[config.mk]
export PLATFORM = asap7
export DESIGN_NAME = debouncer
export DESIGN_NICKNAME = d
export VERILOG_FILES = /design/src/rtl/debouncer.sv
export SDC_FILE = /design/constraint.sdc
export NUM_CORES = 1
export LEC_CHECK = 0
export BUFFER_PORTS_ARGS = -buffer_cell BUFx4_ASAP7_75t_R
export CORE_MARGIN = 1
export CORE_UTILIZATION = 40
export CORNER = TC
export DETAILED_ROUTE_END_ITERATION = 12
export GPL_TIMING_DRIVEN = 0
export PLACE_DENSITY = 0.6
export SYNTH_ARGS = -nofsm -noshare
export SYNTH_HDL_FRONTEND = slang
export SYNTH_SLANG_ARGS = --single-unit
[constraint.sdc]
# times in ps, capacitances in fF
create_clock -name clk -period 570 [get_ports clk]
set_input_delay 57 -clock clk [delete_from_list [all_inputs] [get_ports clk]]
set_output_delay 57 -clock clk [all_outputs]
set_load 0.5 [all_outputs]
[src/rtl/debouncer.sv]
// ----------------------------------------------------------------------------
// debouncer
//   Multi-channel level debouncer. Each channel accepts a new level only after
//   DEBOUNCE_CYCLES consecutive samples disagree with the current level, then
//   emits a one-cycle rise or fall pulse. `changed` flags any pulse.
//
// Ports
//   clk      in   1      sole clock, all state updates on posedge
//   rst      in   1      synchronous active-high reset
//   sync_in  in   WIDTH  pre-synchronized channel inputs
//   level    out  WIDTH  debounced level per channel (registered)
//   rise     out  WIDTH  one-cycle pulse on accepted 0->1 (registered)
//   fall     out  WIDTH  one-cycle pulse on accepted 1->0 (registered)
//   changed  out  1      high exactly when any rise/fall bit is high
// ----------------------------------------------------------------------------

// Single-channel debounce FSM. pulse_d_o exposes the next-cycle pulse so the
// top can register `changed` in step with rise/fall.
module debouncer_lane #(
    parameter int DEBOUNCE_CYCLES = 16
) (
    input  logic clk,
    input  logic rst,
    input  logic sync_i,
    output logic level_o,
    output logic rise_o,
    output logic fall_o,
    output logic pulse_d_o
);
    localparam int CW = $clog2(DEBOUNCE_CYCLES + 1);

    typedef enum logic {STABLE = 1'b0, PENDING = 1'b1} state_t;

    state_t          state_q, state_d;
    logic [CW-1:0]   cnt_q, cnt_d;
    logic            level_q, level_d;
    logic            rise_q, rise_d;
    logic            fall_q, fall_d;
    logic            mismatch;
    logic            accept;

    always_comb begin
        state_d  = state_q;
        cnt_d    = cnt_q;
        level_d  = level_q;
        rise_d   = 1'b0;
        fall_d   = 1'b0;
        accept   = 1'b0;
        mismatch = sync_i ^ level_q;

        case (state_q)
            STABLE: begin
                if (mismatch) begin
                    // A single-cycle debounce is a plain follower.
                    if (DEBOUNCE_CYCLES == 1) begin
                        accept = 1'b1;
                    end else begin
                        state_d = PENDING;
                        cnt_d   = CW'(1);
                    end
                end
            end
            PENDING: begin
                if (!mismatch) begin
                    // Glitch: drop the partial count silently.
                    state_d = STABLE;
                    cnt_d   = '0;
                end else if (cnt_q == CW'(DEBOUNCE_CYCLES - 1)) begin
                    // This sample is the DEBOUNCE_CYCLES-th mismatch.
                    accept = 1'b1;
                end else begin
                    cnt_d = cnt_q + CW'(1);
                end
            end
            default: begin
                state_d = STABLE;
                cnt_d   = '0;
            end
        endcase

        if (accept) begin
            level_d = sync_i;
            rise_d  = sync_i;
            fall_d  = ~sync_i;
            state_d = STABLE;
            cnt_d   = '0;
        end
    end

    always_ff @(posedge clk) begin
        if (rst) begin
            state_q <= STABLE;
            cnt_q   <= '0;
            level_q <= 1'b0;
            rise_q  <= 1'b0;
            fall_q  <= 1'b0;
        end else begin
            state_q <= state_d;
            cnt_q   <= cnt_d;
            level_q <= level_d;
            rise_q  <= rise_d;
            fall_q  <= fall_d;
        end
    end

    assign level_o   = level_q;
    assign rise_o    = rise_q;
    assign fall_o    = fall_q;
    assign pulse_d_o = rise_d | fall_d;
endmodule

module debouncer #(
    parameter int WIDTH           = 8,
    parameter int DEBOUNCE_CYCLES = 16
) (
    input  logic             clk,
    input  logic             rst,
    input  logic [WIDTH-1:0] sync_in,
    output logic [WIDTH-1:0] level,
    output logic [WIDTH-1:0] rise,
    output logic [WIDTH-1:0] fall,
    output logic             changed
);
    logic [WIDTH-1:0] pulse_d;
    logic             changed_q;

    for (genvar i = 0; i < WIDTH; i++) begin : g_lane
        debouncer_lane #(
            .DEBOUNCE_CYCLES(DEBOUNCE_CYCLES)
        ) u_lane (
            .clk      (clk),
            .rst      (rst),
            .sync_i   (sync_in[i]),
            .level_o  (level[i]),
            .rise_o   (rise[i]),
            .fall_o   (fall[i]),
            .pulse_d_o(pulse_d[i])
        );
    end

    // Registered from the lanes' next-state pulses so it lines up with rise/fall.
    always_ff @(posedge clk) begin
        if (rst) changed_q <= 1'b0;
        else     changed_q <= |pulse_d;
    end

    assign changed = changed_q;
endmodule

=== Word level (Yosys, flattened, before mapping) ===
Cells that the tools add are included.

* Register bits after elaboration: 73
* Input bits: 10
* Output and inout bits: 25
* Word-level logic and storage cells: 202

* $add $sub $neg: 8
* Equal/unequal tests: 24
* Mux-type cells: 80
* Bitwise gates (word level): 32
* Reductions and logical operators: 17

{| class="wikitable"
|+ Operator list
! kind !! count
|-
| 2-to-1 mux 5 bit || 24
|-
| one-hot mux 5 bit (2 select lines) || 8
|-
| 2-to-1 mux 1 bit || 48
|-
| adder 5 x 1 -> 5 bit, second input constant || 8
|-
| == test 5 x 4 -> 1 bit, second input constant || 8
|-
| inequality test 3 bit, second input constant || 8
|-
| inequality test 2 x 1 -> 1 bit, second input constant || 8
|-
| NOT 1 bit || 16
|-
| AND reduction 2 bit || 8
|-
| OR reduction 2 bit || 8
|-
| OR 1 bit || 8
|-
| OR reduction 8 bit || 1
|-
| bitwise XOR 1 bit || 8
|}

=== Logic depth before layout (Yosys ltp) ===
Gate-level depths: netlist of run 1.

* Depth after elaboration: 7
* Mapped depth: 5
* Mapped depth without buffers: 4

=== Hierarchy ===
Synthesis of run 1 repeated with hierarchy kept, for this count alone.

* Cells, all modules: 358
* Area total of the unflattened synthesis: 50.607 um2

{| class="wikitable"
|+ By module, submodules not included
! module !! times used !! cells each !! area each (um2) !! seq. area each (um2)
|-
| debouncer_lane || 8 || 44 || 6.240 || 2.624
|-
| debouncer || 1 || 6 || 0.685 || 0.292
|}

=== Worst setup path before layout of run 1 ===
OpenSTA, ideal clock, no wires.

* Path type: flip-flop to flip-flop
* From: register g_lane[5].u_lane.cnt_q[0]
* To: register g_lane[5].u_lane.level_q
* Setup time: 20.1 ps
* Arrival time: 216.6 ps
* Required time: 549.9 ps
* Slack: 333.3 ps
* Stages on the path, launching flop included: 6
* Buffers on the path: 1
* Path through: DFFHQNx1 BUFx6f OR3x1 OR5x2 NAND2x1 OA211x2

* Cells in the longest elaborated chain, start to end: 4

{| class="wikitable"
|+ Ends and longest elaborated chain
! item !! line !! RTL
|-
| start: declaration || 35 || <nowiki>logic [CW-1:0] cnt_q, cnt_d;</nowiki>
|-
| start signal: assignment || 99 || <nowiki>cnt_q <= cnt_d;</nowiki>
|-
| == test 5 x 4 -> 1 bit || 68 || <nowiki>end else if (cnt_q == CW'(DEBOUNCE_CYCLES - 1)) begin</nowiki>
|-
| 2-to-1 mux 1 bit || 68 ||
|-
| 2-to-1 mux 1 bit || 64 || <nowiki>if (!mismatch) begin</nowiki>
|-
| 2-to-1 mux 1 bit || 51 || <nowiki>case (state_q)</nowiki>
|-
| end signal: assignment || 100 || <nowiki>level_q <= level_d;</nowiki>
|-
| end: declaration || 36 || <nowiki>logic level_q, level_d;</nowiki>
|}

No other way between the ends.
A chain may end at the register's enable or synchronous reset.

=== Final worst setup path of run 1 ===
* From: register g_lane[6].u_lane.cnt_q[0]
* To: register g_lane[6].u_lane.level_q

* Cells in the longest elaborated chain, start to end: 4

{| class="wikitable"
|+ Ends and longest elaborated chain
! item !! line
|-
| start: declaration || 35
|-
| start signal: assignment || 99
|-
| == test 5 x 4 -> 1 bit || 68
|-
| 2-to-1 mux 1 bit || 68
|-
| 2-to-1 mux 1 bit || 64
|-
| 2-to-1 mux 1 bit || 51
|-
| end signal: assignment || 100
|-
| end: declaration || 36
|}

No other way between the ends.

==> metrics.yaml, run 1 <==
drt:
  wl_m2_um: 374
  routed_via_density: 6.21
  wl_m3_um: 381
  first_iter_violations: 69
  postRouteAntennaNets: 0
  drc_errors: 0
  avgRoutedWirePerCell_um: 1.54
  dr.pass1.iters: 3
  wl_m4_um: 53
  vias: 3376
  totalWireLength_um: 840
timing:
  worst_pin_slew_ps: 88.0
  slew-limit-headroom_pct: 72.5
  rsz0062_at_grt: "no"
  maxSlewViolCount: 0
  tns_ps: 0
  finalCriticalPeriod_ps: 248
  hold-worst-slack_ps: 18.2
  hold_viol: 0
  min_period_over_period_pct: 43.4
  fmax_ghz: 4.04
  setup_viol: 0
  fin_skew_ps: 3.65
power_and_ir_drop:
  ir_drop_mv: 2.76
  p_leak_uw: 0.0545
  pwr_density_cell_nw_per_um2: 4830
synth:
  avgSynthCellArea_sq_um: 0.124
  ys_seq_area_share_pct: 41.4
  syn-num-nets: 424
  ys_seq_elements: 73
  ys_warn_count: 1
  synthCells: 414
  syn_area_sq_um: 51.4
  synth_adder_area_share_pct: 0
  synth_compound_area_share_pct: 14.9
  synthTopCellsByArea: "DFFHQNx1, INVx1, OR3x1"
  synth_top_area_share_pct: 41.4
  synth_comb_area_leader: "simple AND/OR/NAND/NOR gates"
  async_flop_share_pct: 0
  synth_ff_type: "DFFHQNx1"
  yosys.area_share.simple_pct: 25.9
  synth-xor-area-share_pct: 5.30
  yosysUniqueCellTypes: 31
  synth_top_area_cell: "DFFHQNx1"
global_routing:
  grt_usage_pct: 6.17
  grt_max_degree: 12
  grt_pass1_vias: 3201
  overflow: 0
  grt_pass1_wl_um: 1400
clock_network:
  hold_buffers: 0
  insertion_delay_ps: 62
  cts_tree: "built"
  cts_setup_buffers: 0
  cts_resized: 0
  h-tree-depth: 3
  cts_root_buffer: "BUFx4"
  clk_pin_slew_ps: 23
  cts_inserted_buffers: 9
  clock-sinks: 73
  cts_buffer_depth: 2
run_status:
  status: "completed"
die:
  die_y_um: 13.3
  core_area_sq_um: 125
  die_area_sq_um: 178
  start_util_pct: 41.1
  rows: 41
  io_pins: 35
  die_w_um: 13.3
cells_and_area:
  fin_cells: 544
  fin_util_pct: 47.1
  layout_common_cells: "INVx1, DFFHQNx1, BUFx4, OR3x1, BUFx2"
  area_growth_pct: 14.5
  final_common_cell: "INVx1"
  final_layout_size_suffix_gt1_share_pct: 32.5
  diodes: 0
  nets: 468
worst_setup_path:
  required_ps: 629
  cp_data_arrival_time_ps: 306
  critPathMaxFanout: 7
  critical_path_class: "flop to flop"
  critical_path.startpoint_type: "flop"
  end_kind: "flop"
place:
  portBuffers: 33
  dp.final_hpwl_um: 598
  place.gp.congestion: 0.511
  dp.cells: 529
flow_run:
  drv_cap: 0
worst_hold_path:
  hp-class: "primary input to flop"
==> flip-flops by register name (all words and copies together) (netlist names) <==
name and cells:
g_lane.u_lane.rise_o 8, g_lane.u_lane.state_q 8, g_lane.u_lane.fall_o 8, changed 1
g_lane.u_lane.level_o 8, g_lane.u_lane.cnt_q 40
==> per-stage QoR <==
stage	total power (uW)	setup slack, ps	area, sq um
finish	284	322	58.9
global placement	188	306	57.2
detailed placement	188	306	57.2
CTS	287	319	58.9
floorplan	182	333	51.4
global route	294	312	58.9
==> where the power goes <==
part,leakage (uW),switching (uW),internal [uW]
logic,0.0363,13.5,11.2
clock network,0.00211,51.2,51.7
registers,0.0161,3.68,153
total,0.0545,68.4,216
==> final timing paths <==
kind	startpoint	endpoint	slack [ps]	depth (start not counted)
setup / recovery	g_lane[6].u_lane.cnt_q[0]$_SDFFE_PP0P_	g_lane[6].u_lane.level_o$_SDFFE_PP0P_	322	4
hold / removal	sync_in[5]	g_lane[5].u_lane.rise_o$_SDFF_PP0_	18	2
setup reg to reg	g_lane[6].u_lane.cnt_q[0]$_SDFFE_PP0P_	g_lane[6].u_lane.level_o$_SDFFE_PP0P_	322	4
hold reg to reg	g_lane[6].u_lane.cnt_q[4]$_SDFFE_PP0P_	g_lane[6].u_lane.cnt_q[4]$_SDFFE_PP0P_	55	1
==> synthesized netlist by cell type (3+ instances only) <==
cell	n
AND2x2	4
INVx1	76
OR3x1	38
OAI21x1	9
BUFx2	34
OA21x2	5
AO21x1	12
AOI21x1	16
OA211x2	20
XNOR2x2	7
NAND2x1	20
OR4x1	16
AND3x1	27
DFFHQNx1	73
XOR2x2	10
OR2x2	6
AND4x1	7
AO211x2	3
NOR2x1	11
==> per-layer routing <==
metal | share of wire (%) | global-route usage [%] | up-vias
M7 | 0 | 0 | -
M6 | 0 | 0 | 0
M5 | 3.7 | 3.04 | 0
M4 | 6.3 | 1.97 | 33
M3 | 45 | 11.3 | 109
M2 | 45 | 14.3 | 1795
M1 | - | - | 1439
==> cells by family after synthesis <==
group,after synthesis
compound gates,66
xor+xnor,17
buf+inv,116
flops,73
simple gates,142
==> critical path: stages, from the launching register on <==
cell      delay [ps]
DFFHQNx1          75
OR3x1             46
OR5x1             60
OR2x2             28
OA211x2           34
==> cell type report <==
cell class                 count  area (sq um)
clock buffer                  14          1.63
buffer                        38          2.95
sequential                    73          21.3
fill                         649          66.1
inverter                      78          3.44
timing repair buffer          33          3.37
clock inverter                 1        0.0729
tap                           82          2.39
multi-input combinational    225          23.7
(Power assumes the default switching activity.)
==> run 2, diff against run 1 <==
ABC_AREA = 1   (was not set)
clock period = 240 ps   (was 570 ps; I/O delays follow)
==> run 2 against run 1 <==
First-iteration DRC count decreased by 45%. Critical path depth increased by 1. Sequential power grew 140%. Sequential share of layout area is 4.1 points lower. Global-route usage decreased by 0.65 points. Sequential cell count stayed put. Critical path type unchanged. Largest cell class unchanged.
==> metrics.yaml, run 2 <==
die:
  die_area_sq_um: 195  # was 178 sq um
  rows: 44  # was 41
  io_pins: 35  # unchanged
  core_area_sq_um: 142  # was 125 sq um
  start_util_pct: 40.4  # was 41.1%
  die_y_um: 14.0  # was 13.3 um
  die_w_um: 14.0  # was 13.3 um
timing:
  hold_viol: 0  # unchanged
  rsz0062_at_grt: "yes"  # was no
  worst_pin_slew_ps: 81.7  # was 88.0 ps
  fin_skew_ps: 3.85  # was 3.65 ps
  setup_viol: 0  # unchanged
  finalCriticalPeriod_ps: 230  # was 248 ps
  fmax_ghz: 4.35  # was 4.04 GHz
  fin_ws_ps: 10.1  # was 322 ps
  tns_ps: 0  # unchanged
  slew-limit-headroom_pct: 74.5  # was 72.5%
  min_period_over_period_pct: 95.8  # was 43.4%
  maxSlewViolCount: 0  # unchanged
worst_setup_path:
  critical_path.startpoint_type: "flop"  # unchanged
  end_kind: "flop"  # unchanged
  slowest_delay_ps: 72  # was 75 ps
  critical_path_class: "flop to flop"  # unchanged
  worstPathCellList: "AND2x2, OAI21x1, OAI21x1, AO21x1, NOR2x1"  # was OR3x1, OR5x1, OR2x2, OA211x2
  cp_data_arrival_time_ps: 283  # was 306 ps
  crit_top_cell: "OAI21x1"
  cp_slowest_cell: "DFFHQNx1"  # unchanged
  critPathMaxFanout: 7  # unchanged
  reg2regPathDepth: 5  # was 4
  required_ps: 293  # was 629 ps
cells_and_area:
  nFillCells: 744  # was 649
  largest_reg_flops: 40  # unchanged
  regMostFlops: "g_lane.u_lane.cnt_q"  # unchanged
  area_growth_pct: 16.0  # was 14.5%
  final_common_cell: "INVx1"  # unchanged
  diodes: 0  # unchanged
  fin_util_pct: 46.8  # was 47.1%
  final_layout_size_suffix_gt1_share_pct: 31.7  # was 32.5%
  layout_common_cells: "INVx1, DFFHQNx1, NOR2x1, NAND2x1, BUFx4"  # was INVx1, DFFHQNx1, BUFx4, OR3x1, BUFx2
  nets: 532  # was 468
place:
  place.gp.congestion: 0.510  # was 0.511
  dp.final_hpwl_um: 633  # was 598 um
  place_ws_ps: -0.326  # was 306 ps
  portBuffers: 34  # was 33
clock_network:
  cts_root_buffer: "BUFx4"  # unchanged
  clk_pin_slew_ps: 22  # was 23 ps
  cts_inserted_buffers: 9  # unchanged
  h-tree-depth: 3  # unchanged
  cts_buffer_depth: 2  # unchanged
  insertion_delay_ps: 63  # was 62 ps
  cts_tree: "built"  # unchanged
  clock-sinks: 73  # unchanged
power_and_ir_drop:
  pwr-share-seq_pct: 56.2  # was 55.1%
  p_switching_uw: 168  # was 68.4 uW
  p_leak_uw: 0.0580  # was 0.0545 uW
  p_int_uw: 492  # was 216 uW
  pwr-share-clk_pct: 32.0  # was 36.2%
  ir_drop_mv: 2.29  # was 2.76 mV
  comb_power_share_pct: 11.8  # was 8.7%
  pwr_density_cell_nw_per_um2: 9940  # was 4830 nW/um^2
  swShare_pct: 25.5  # was 24.1%
synth:
  avgSynthCellArea_sq_um: 0.125  # was 0.124 sq um
  ys_seq_elements: 73  # unchanged
  yosysUniqueCellTypes: 30  # was 31
  synth_ff_type: "DFFHQNx1"  # unchanged
  synth_top_area_share_pct: 37.2  # was 41.4%
  ys_warn_count: 1  # unchanged
  synthCells: 458  # was 414
  yosys-top-cells-count: "INVx1, DFFHQNx1, NAND2x1, NOR2x1"  # was INVx1, DFFHQNx1, OR3x1, BUFx2, AND3x1
  async_flop_share_pct: 0  # unchanged
  yosysMostFrequentCell: "INVx1"  # unchanged
  syn_area_sq_um: 57.2  # was 51.4 sq um
  synthTopCellsByArea: "DFFHQNx1, NAND2x1, NOR2x1"  # was DFFHQNx1, INVx1, OR3x1
  synth_top_area_cell: "DFFHQNx1"  # unchanged
  syn-num-nets: 468  # was 424
  ys_seq_area_share_pct: 37.2  # was 41.4%
drt:
  avgRoutedWirePerCell_um: 1.32  # was 1.54 um
  wl_m2_um: 348  # was 374 um
  dr.pass1.iters: 3  # unchanged
  first_iter_violations: 38  # was 69
  totalWireLength_um: 809  # was 840 um
  wl_m3_um: 400  # was 381 um
  wl_m4_um: 27  # was 53 um
  routed_via_density: 5.63  # was 6.21
  postRouteAntennaNets: 0  # unchanged
  drc_errors: 0  # unchanged
  vias: 3455  # was 3,376
global_routing:
  grt_pass1_wl_um: 1410  # was 1400 um
  grt_pass1_vias: 3362  # was 3,201
  grt_usage_pct: 5.53  # was 6.17%
  grt_max_degree: 11  # was 12
  overflow: 0  # unchanged
run_status:
  status: "completed"  # unchanged
worst_hold_path:
  min_delay_path_depth: 4  # was 2
  hp-class: "primary input to flop"  # unchanged
flow_run:
  drv_cap: 0  # unchanged
==> run 2: cell type report <==
type / instances / area, sq um / area share (%)
timing repair buffer: 53 / 5.19 / 7.82
sequential: 73 / 21.3 / 32.1
multi-input combinational: 277 / 30.3 / 45.6
tap: 88 / 2.57 / 3.86
inverter: 81 / 3.65 / 5.49
clock buffer: 15 / 1.40 / 2.11
buffer: 27 / 2.00 / 3.01
==> run 2: power by group through the flow <==
stage          sequential [uW]  combinational, uW  clock, uW
2_1_floorplan              385               58.7          0
3_3_place_gp               386               70.7          0
3_5_place_dp               386               71.2          0
4_1_cts                    371               73.6        217
5_1_grt                    371               81.9        228
6_report                   371               77.7        211
==> run 2: worst max-delay path, delay by kind of cell (launching register included) <==
| kind | cells | cell delay [ps] |
|---|---|---|
| AO/OA/AOI/OAI | 3 | 104 |
| flip-flops | 1 | 72 |
| AND/OR/NAND/NOR | 2 | 42 |
==> run 2: final timing paths <==
check / start / end / slack (ps)
worst max-delay path: g_lane[0].u_lane.level_o$_SDFFE_PP0P_ / g_lane[0].u_lane.cnt_q[0]$_SDFFE_PP0P_ / 10
worst min-delay path: rst / g_lane[4].u_lane.cnt_q[0]$_SDFFE_PP0P_ / 5
worst max register to register: g_lane[0].u_lane.level_o$_SDFFE_PP0P_ / g_lane[0].u_lane.cnt_q[0]$_SDFFE_PP0P_ / 10
worst min register to register: g_lane[4].u_lane.cnt_q[4]$_SDFFE_PP0P_ / g_lane[4].u_lane.cnt_q[4]$_SDFFE_PP0P_ / 51
==> run 2: layer usage <==
layer | vias to the layer above | part of all wire, % | track usage (%)
M6 | 0 | 0 | 0
M2 | 1820 | 43 | 12.1
M1 | 1517 | - | -
M7 | - | 0 | 0
M5 | 0 | 4.1 | 2.69
M3 | 84 | 49 | 10.6
M4 | 34 | 3.3 | 1.55
==> run 2: logic make-up (layout without fill, tap and decap cells) <==
family / Yosys count / after routing / synth area share, %
buffers and inverters: 108 / 176 / 9.86
AND/OR/NAND/NOR: 162 / 162 / 27.3
flip-flops: 73 / 73 / 37.2
XOR/XNOR: 27 / 27 / 7.59
AO/OA/AOI/OAI: 88 / 88 / 18.1
==> run 2: what timing repair did <==
item	CTS	global route
endpoints found under the hold margin	18	0
gates resized for setup	0	1
setup buffers	0	11
endpoints found under the setup margin	0	13
hold buffers	8	0
==> run 2: per-stage QoR <==
step / power, uW / cell area [sq um] / instances / hold WS [ps]
after CTS: 662 / 65.2 / 603 / 2.63
after global placement: 456 / 63.3 / 580 / 50.3
after global routing: 681 / 66.4 / 614 / 1.59
after detailed placement: 457 / 63.3 / 580 / 51.1
after floorplan: 444 / 57.2 / 458 / 28.4
final: 660 / 66.4 / 614 / 5.01
==> run 3, diff against run 2 <==
CELL_PAD_IN_SITES_DETAIL_PLACEMENT = 0   (was not set)
CELL_PAD_IN_SITES_GLOBAL_PLACEMENT = 1   (was not set)
CTS_BUF_LIST = BUFx4_ASAP7_75t_R BUFx8_ASAP7_75t_R   (was not set)
PLACE_DENSITY = 0.72   (was 0.6)
==> run 3 against run 2 <==
Core utilization is 0.80 points higher. Maximum frequency is 0.33% higher. Clock-buffer cell count stayed put. Sequential share of layout area is 0.54 points lower. Clock skew is 0.29 ps higher. Non-clock buffer count is 6 higher. Critical path type unchanged. Largest cell class unchanged.
==> metrics.yaml, run 3 (synthesis results as in run 2) <==
run_status:
  status: "completed"  # unchanged
clock_network:
  clock-sinks: 73  # unchanged
  cts_root_buffer: "BUFx4"  # unchanged
  h-tree-depth: 3  # unchanged
  cts_buffer_depth: 2  # unchanged
  cts_tree: "built"  # unchanged
  clk_pin_slew_ps: 22  # about the same
  insertion_delay_ps: 64  # was 63 ps
  cts_inserted_buffers: 9  # unchanged
die:
  die_area_sq_um: 195  # unchanged
  core_area_sq_um: 142  # unchanged
  die_w_um: 14.0  # unchanged
  io_pins: 35  # unchanged
  start_util_pct: 40.4  # unchanged
  rows: 44  # unchanged
  die_y_um: 14.0  # unchanged
timing:
  rsz0062_at_grt: "no"  # was yes
  hold-worst-slack_ps: 4.50  # was 5.01 ps
  setup_viol: 0  # unchanged
  fin_ws_ps: 10.8  # was 10.1 ps
  fmax_ghz: 4.36  # was 4.35 GHz
  tns_ps: 0  # unchanged
  fin_skew_ps: 4.14  # was 3.85 ps
  slew-limit-headroom_pct: 74.8  # was 74.5%
  worst_pin_slew_ps: 80.8  # was 81.7 ps
  min_period_over_period_pct: 95.5  # was 95.8%
  hold_viol: 0  # unchanged
  maxSlewViolCount: 0  # unchanged
  finalCriticalPeriod_ps: 229  # was 230 ps
power_and_ir_drop:
  p_leak_uw: 0.0597  # was 0.0580 uW
  p_switching_uw: 176  # was 168 uW
  pwr-share-seq_pct: 51.5  # was 56.2%
  ir_drop_mv: 2.57  # was 2.29 mV
  swShare_pct: 24.5  # was 25.5%
  pwr-share-clk_pct: 37.4  # was 32.0%
  p_int_uw: 543  # was 492 uW
  comb_power_share_pct: 11.1  # was 11.8%
  pwr_density_cell_nw_per_um2: 10700  # was 9940 nW/um^2
  total_power_uw: 719  # was 660 uW
worst_setup_path:
  r2r-end: "g_lane[5].u_lane.cnt_q[4]$_SDFFE_PP0P_"  # was g_lane[0].u_lane.cnt_q[0]$_SDFFE_PP0P_
  worstPathCellList: "XNOR2x1, NAND2x2, NOR2x2, NOR2x2, INVx3, AOI211x1"  # was AND2x2, OAI21x1, OAI21x1, AO21x1, NOR2x1
  critPathMaxFanout: 6  # was 7
  critical_path.startpoint_type: "flop"  # unchanged
  end_kind: "flop"  # unchanged
  critical_path_class: "flop to flop"  # unchanged
  cp_slowest_cell: "DFFHQNx1"  # unchanged
  r2r-start: "g_lane[5].u_lane.level_o$_SDFFE_PP0P_"  # was g_lane[0].u_lane.level_o$_SDFFE_PP0P_
  slowest_delay_ps: 70  # was 72 ps
  required_ps: 292  # was 293 ps
  critPathLaunch: "g_lane[5].u_lane.level_o$_SDFFE_PP0P_"  # was g_lane[0].u_lane.level_o$_SDFFE_PP0P_
  r2r_slack_ps: 11  # was 10 ps
  cp_data_arrival_time_ps: 281  # was 283 ps
  crit_end: "g_lane[5].u_lane.cnt_q[4]$_SDFFE_PP0P_"  # was g_lane[0].u_lane.cnt_q[0]$_SDFFE_PP0P_
  crit_top_cell: "NOR2x2"  # was OAI21x1
  reg2regPathDepth: 6  # was 5
cells_and_area:
  final_common_cell: "INVx1"  # unchanged
  nFillCells: 774  # was 744
  regMostFlops: "g_lane.u_lane.cnt_q"  # unchanged
  multi_input_area_sq_um: 30.3  # unchanged
  final_layout_size_suffix_gt1_share_pct: 32.6  # was 31.7%
  regArea_sq_um: 21.3  # unchanged
  nets: 538  # was 532
  largest_reg_flops: 40  # unchanged
  area_growth_pct: 18.0  # was 16.0%
  diodes: 0  # unchanged
  layout_common_cells: "INVx1, DFFHQNx1, NOR2x1, NAND2x1, BUFx4"  # unchanged
global_routing:
  grt_use_m3_pct: 10.4  # was 10.6%
  use_m4_pct: 1.70  # was 1.55%
  grt_pass1_wl_um: 1420  # was 1410 um
  grt_usage_pct: 5.67  # was 5.53%
  grt_pass1_vias: 3348  # was 3,362
  grt_use_m2_pct: 13.0  # was 12.1%
  overflow: 0  # unchanged
  top_usage_layer: "M2"  # unchanged
  grt_max_degree: 12  # was 11
drt:
  routed_via_density: 5.57  # was 5.63
  vias: 3459  # was 3,455
  avgRoutedWirePerCell_um: 1.34  # was 1.32 um
  first_iter_violations: 52  # was 38
  dr.pass1.iters: 2  # was 3
  totalWireLength_um: 833  # was 809 um
  postRouteAntennaNets: 0  # unchanged
  drc_errors: 0  # unchanged
worst_hold_path:
  hp-class: "primary input to flop"  # unchanged
place:
  portBuffers: 34  # unchanged
  place.gp.congestion: 0.503  # was 0.510
  place_ws_ps: -0.707  # was -0.326 ps
  dp.final_hpwl_um: 636  # was 633 um
flow_run:
  drv_cap: 0  # unchanged
-- run 3: per-layer routing --
metal	up-vias	routed length [um]
M7	-	0
M6	0	0
M5	0	28
M4	32	42
M3	84	395
M2	1814	367
M1	1529	-
-- run 3: worst max-delay path: cells and delay by family, from the launching register on --
kind | cells | cell delay, ps
AND/OR/NAND/NOR | 3 | 77
flip-flops | 1 | 70
buffers and inverters | 1 | 16
AO/OA/AOI/OAI | 1 | 16
XOR/XNOR | 1 | 37
-- run 3: repair_timing --
action	4_1_cts	5_1_grt
endpoints found under the setup margin	0	14
hold endpoints to repair	20	1
hold buffers	8	1
setup buffers	0	16
resized for setup	0	1
-- run 3: area by class of cell --
type,instances,area share [%]
repair buffers,59,8.53
flip-flops and latches,73,31.5
clock buffers,15,2.81
inverters,81,5.40
clock inverters,1,0.108
well taps,88,3.80
plain buffers,27,2.96
multi-input cells,277,44.9
-- run 3: power groups by stage --
stage          clock network (uW)  logic, uW  registers [uW]
6_report                      269       79.6             371
3_3_place_gp                    0       70.7             386
4_1_cts                       276       73.7             371
2_1_floorplan                   0       58.7             385
3_5_place_dp                    0       71.2             386
5_1_grt                       288       84.3             371
-- run 3: stage by stage --
step / instances / utilization [%] / area (sq um)
final: 621 / 47.6 / 67.5
after global routing: 621 / 47.6 / 67.5
after CTS: 604 / 46.4 / 65.8
after detailed placement: 580 / 44.6 / 63.3
after global placement: 580 / 44.6 / 63.3
after floorplan: 458 / - / 57.2
-- run 3: worst min path at each step --
stage                                                 from                                      to  slack [ps]  cells past startpoint
global route                                    sync_in[6]      g_lane[6].u_lane.fall_o$_SDFF_PP0_         0.3                      4
detailed placement  g_lane[5].u_lane.cnt_q[4]$_SDFFE_PP0P_  g_lane[5].u_lane.cnt_q[4]$_SDFFE_PP0P_          51                      1
CTS                                                    rst  g_lane[4].u_lane.cnt_q[0]$_SDFFE_PP0P_         0.3                      4
floorplan                                       sync_in[1]      g_lane[1].u_lane.rise_o$_SDFF_PP0_          28                      1
global placement    g_lane[4].u_lane.cnt_q[4]$_SDFFE_PP0P_  g_lane[4].u_lane.cnt_q[4]$_SDFFE_PP0P_          50                      1
finish                                          sync_in[6]      g_lane[6].u_lane.fall_o$_SDFF_PP0_           4                      4
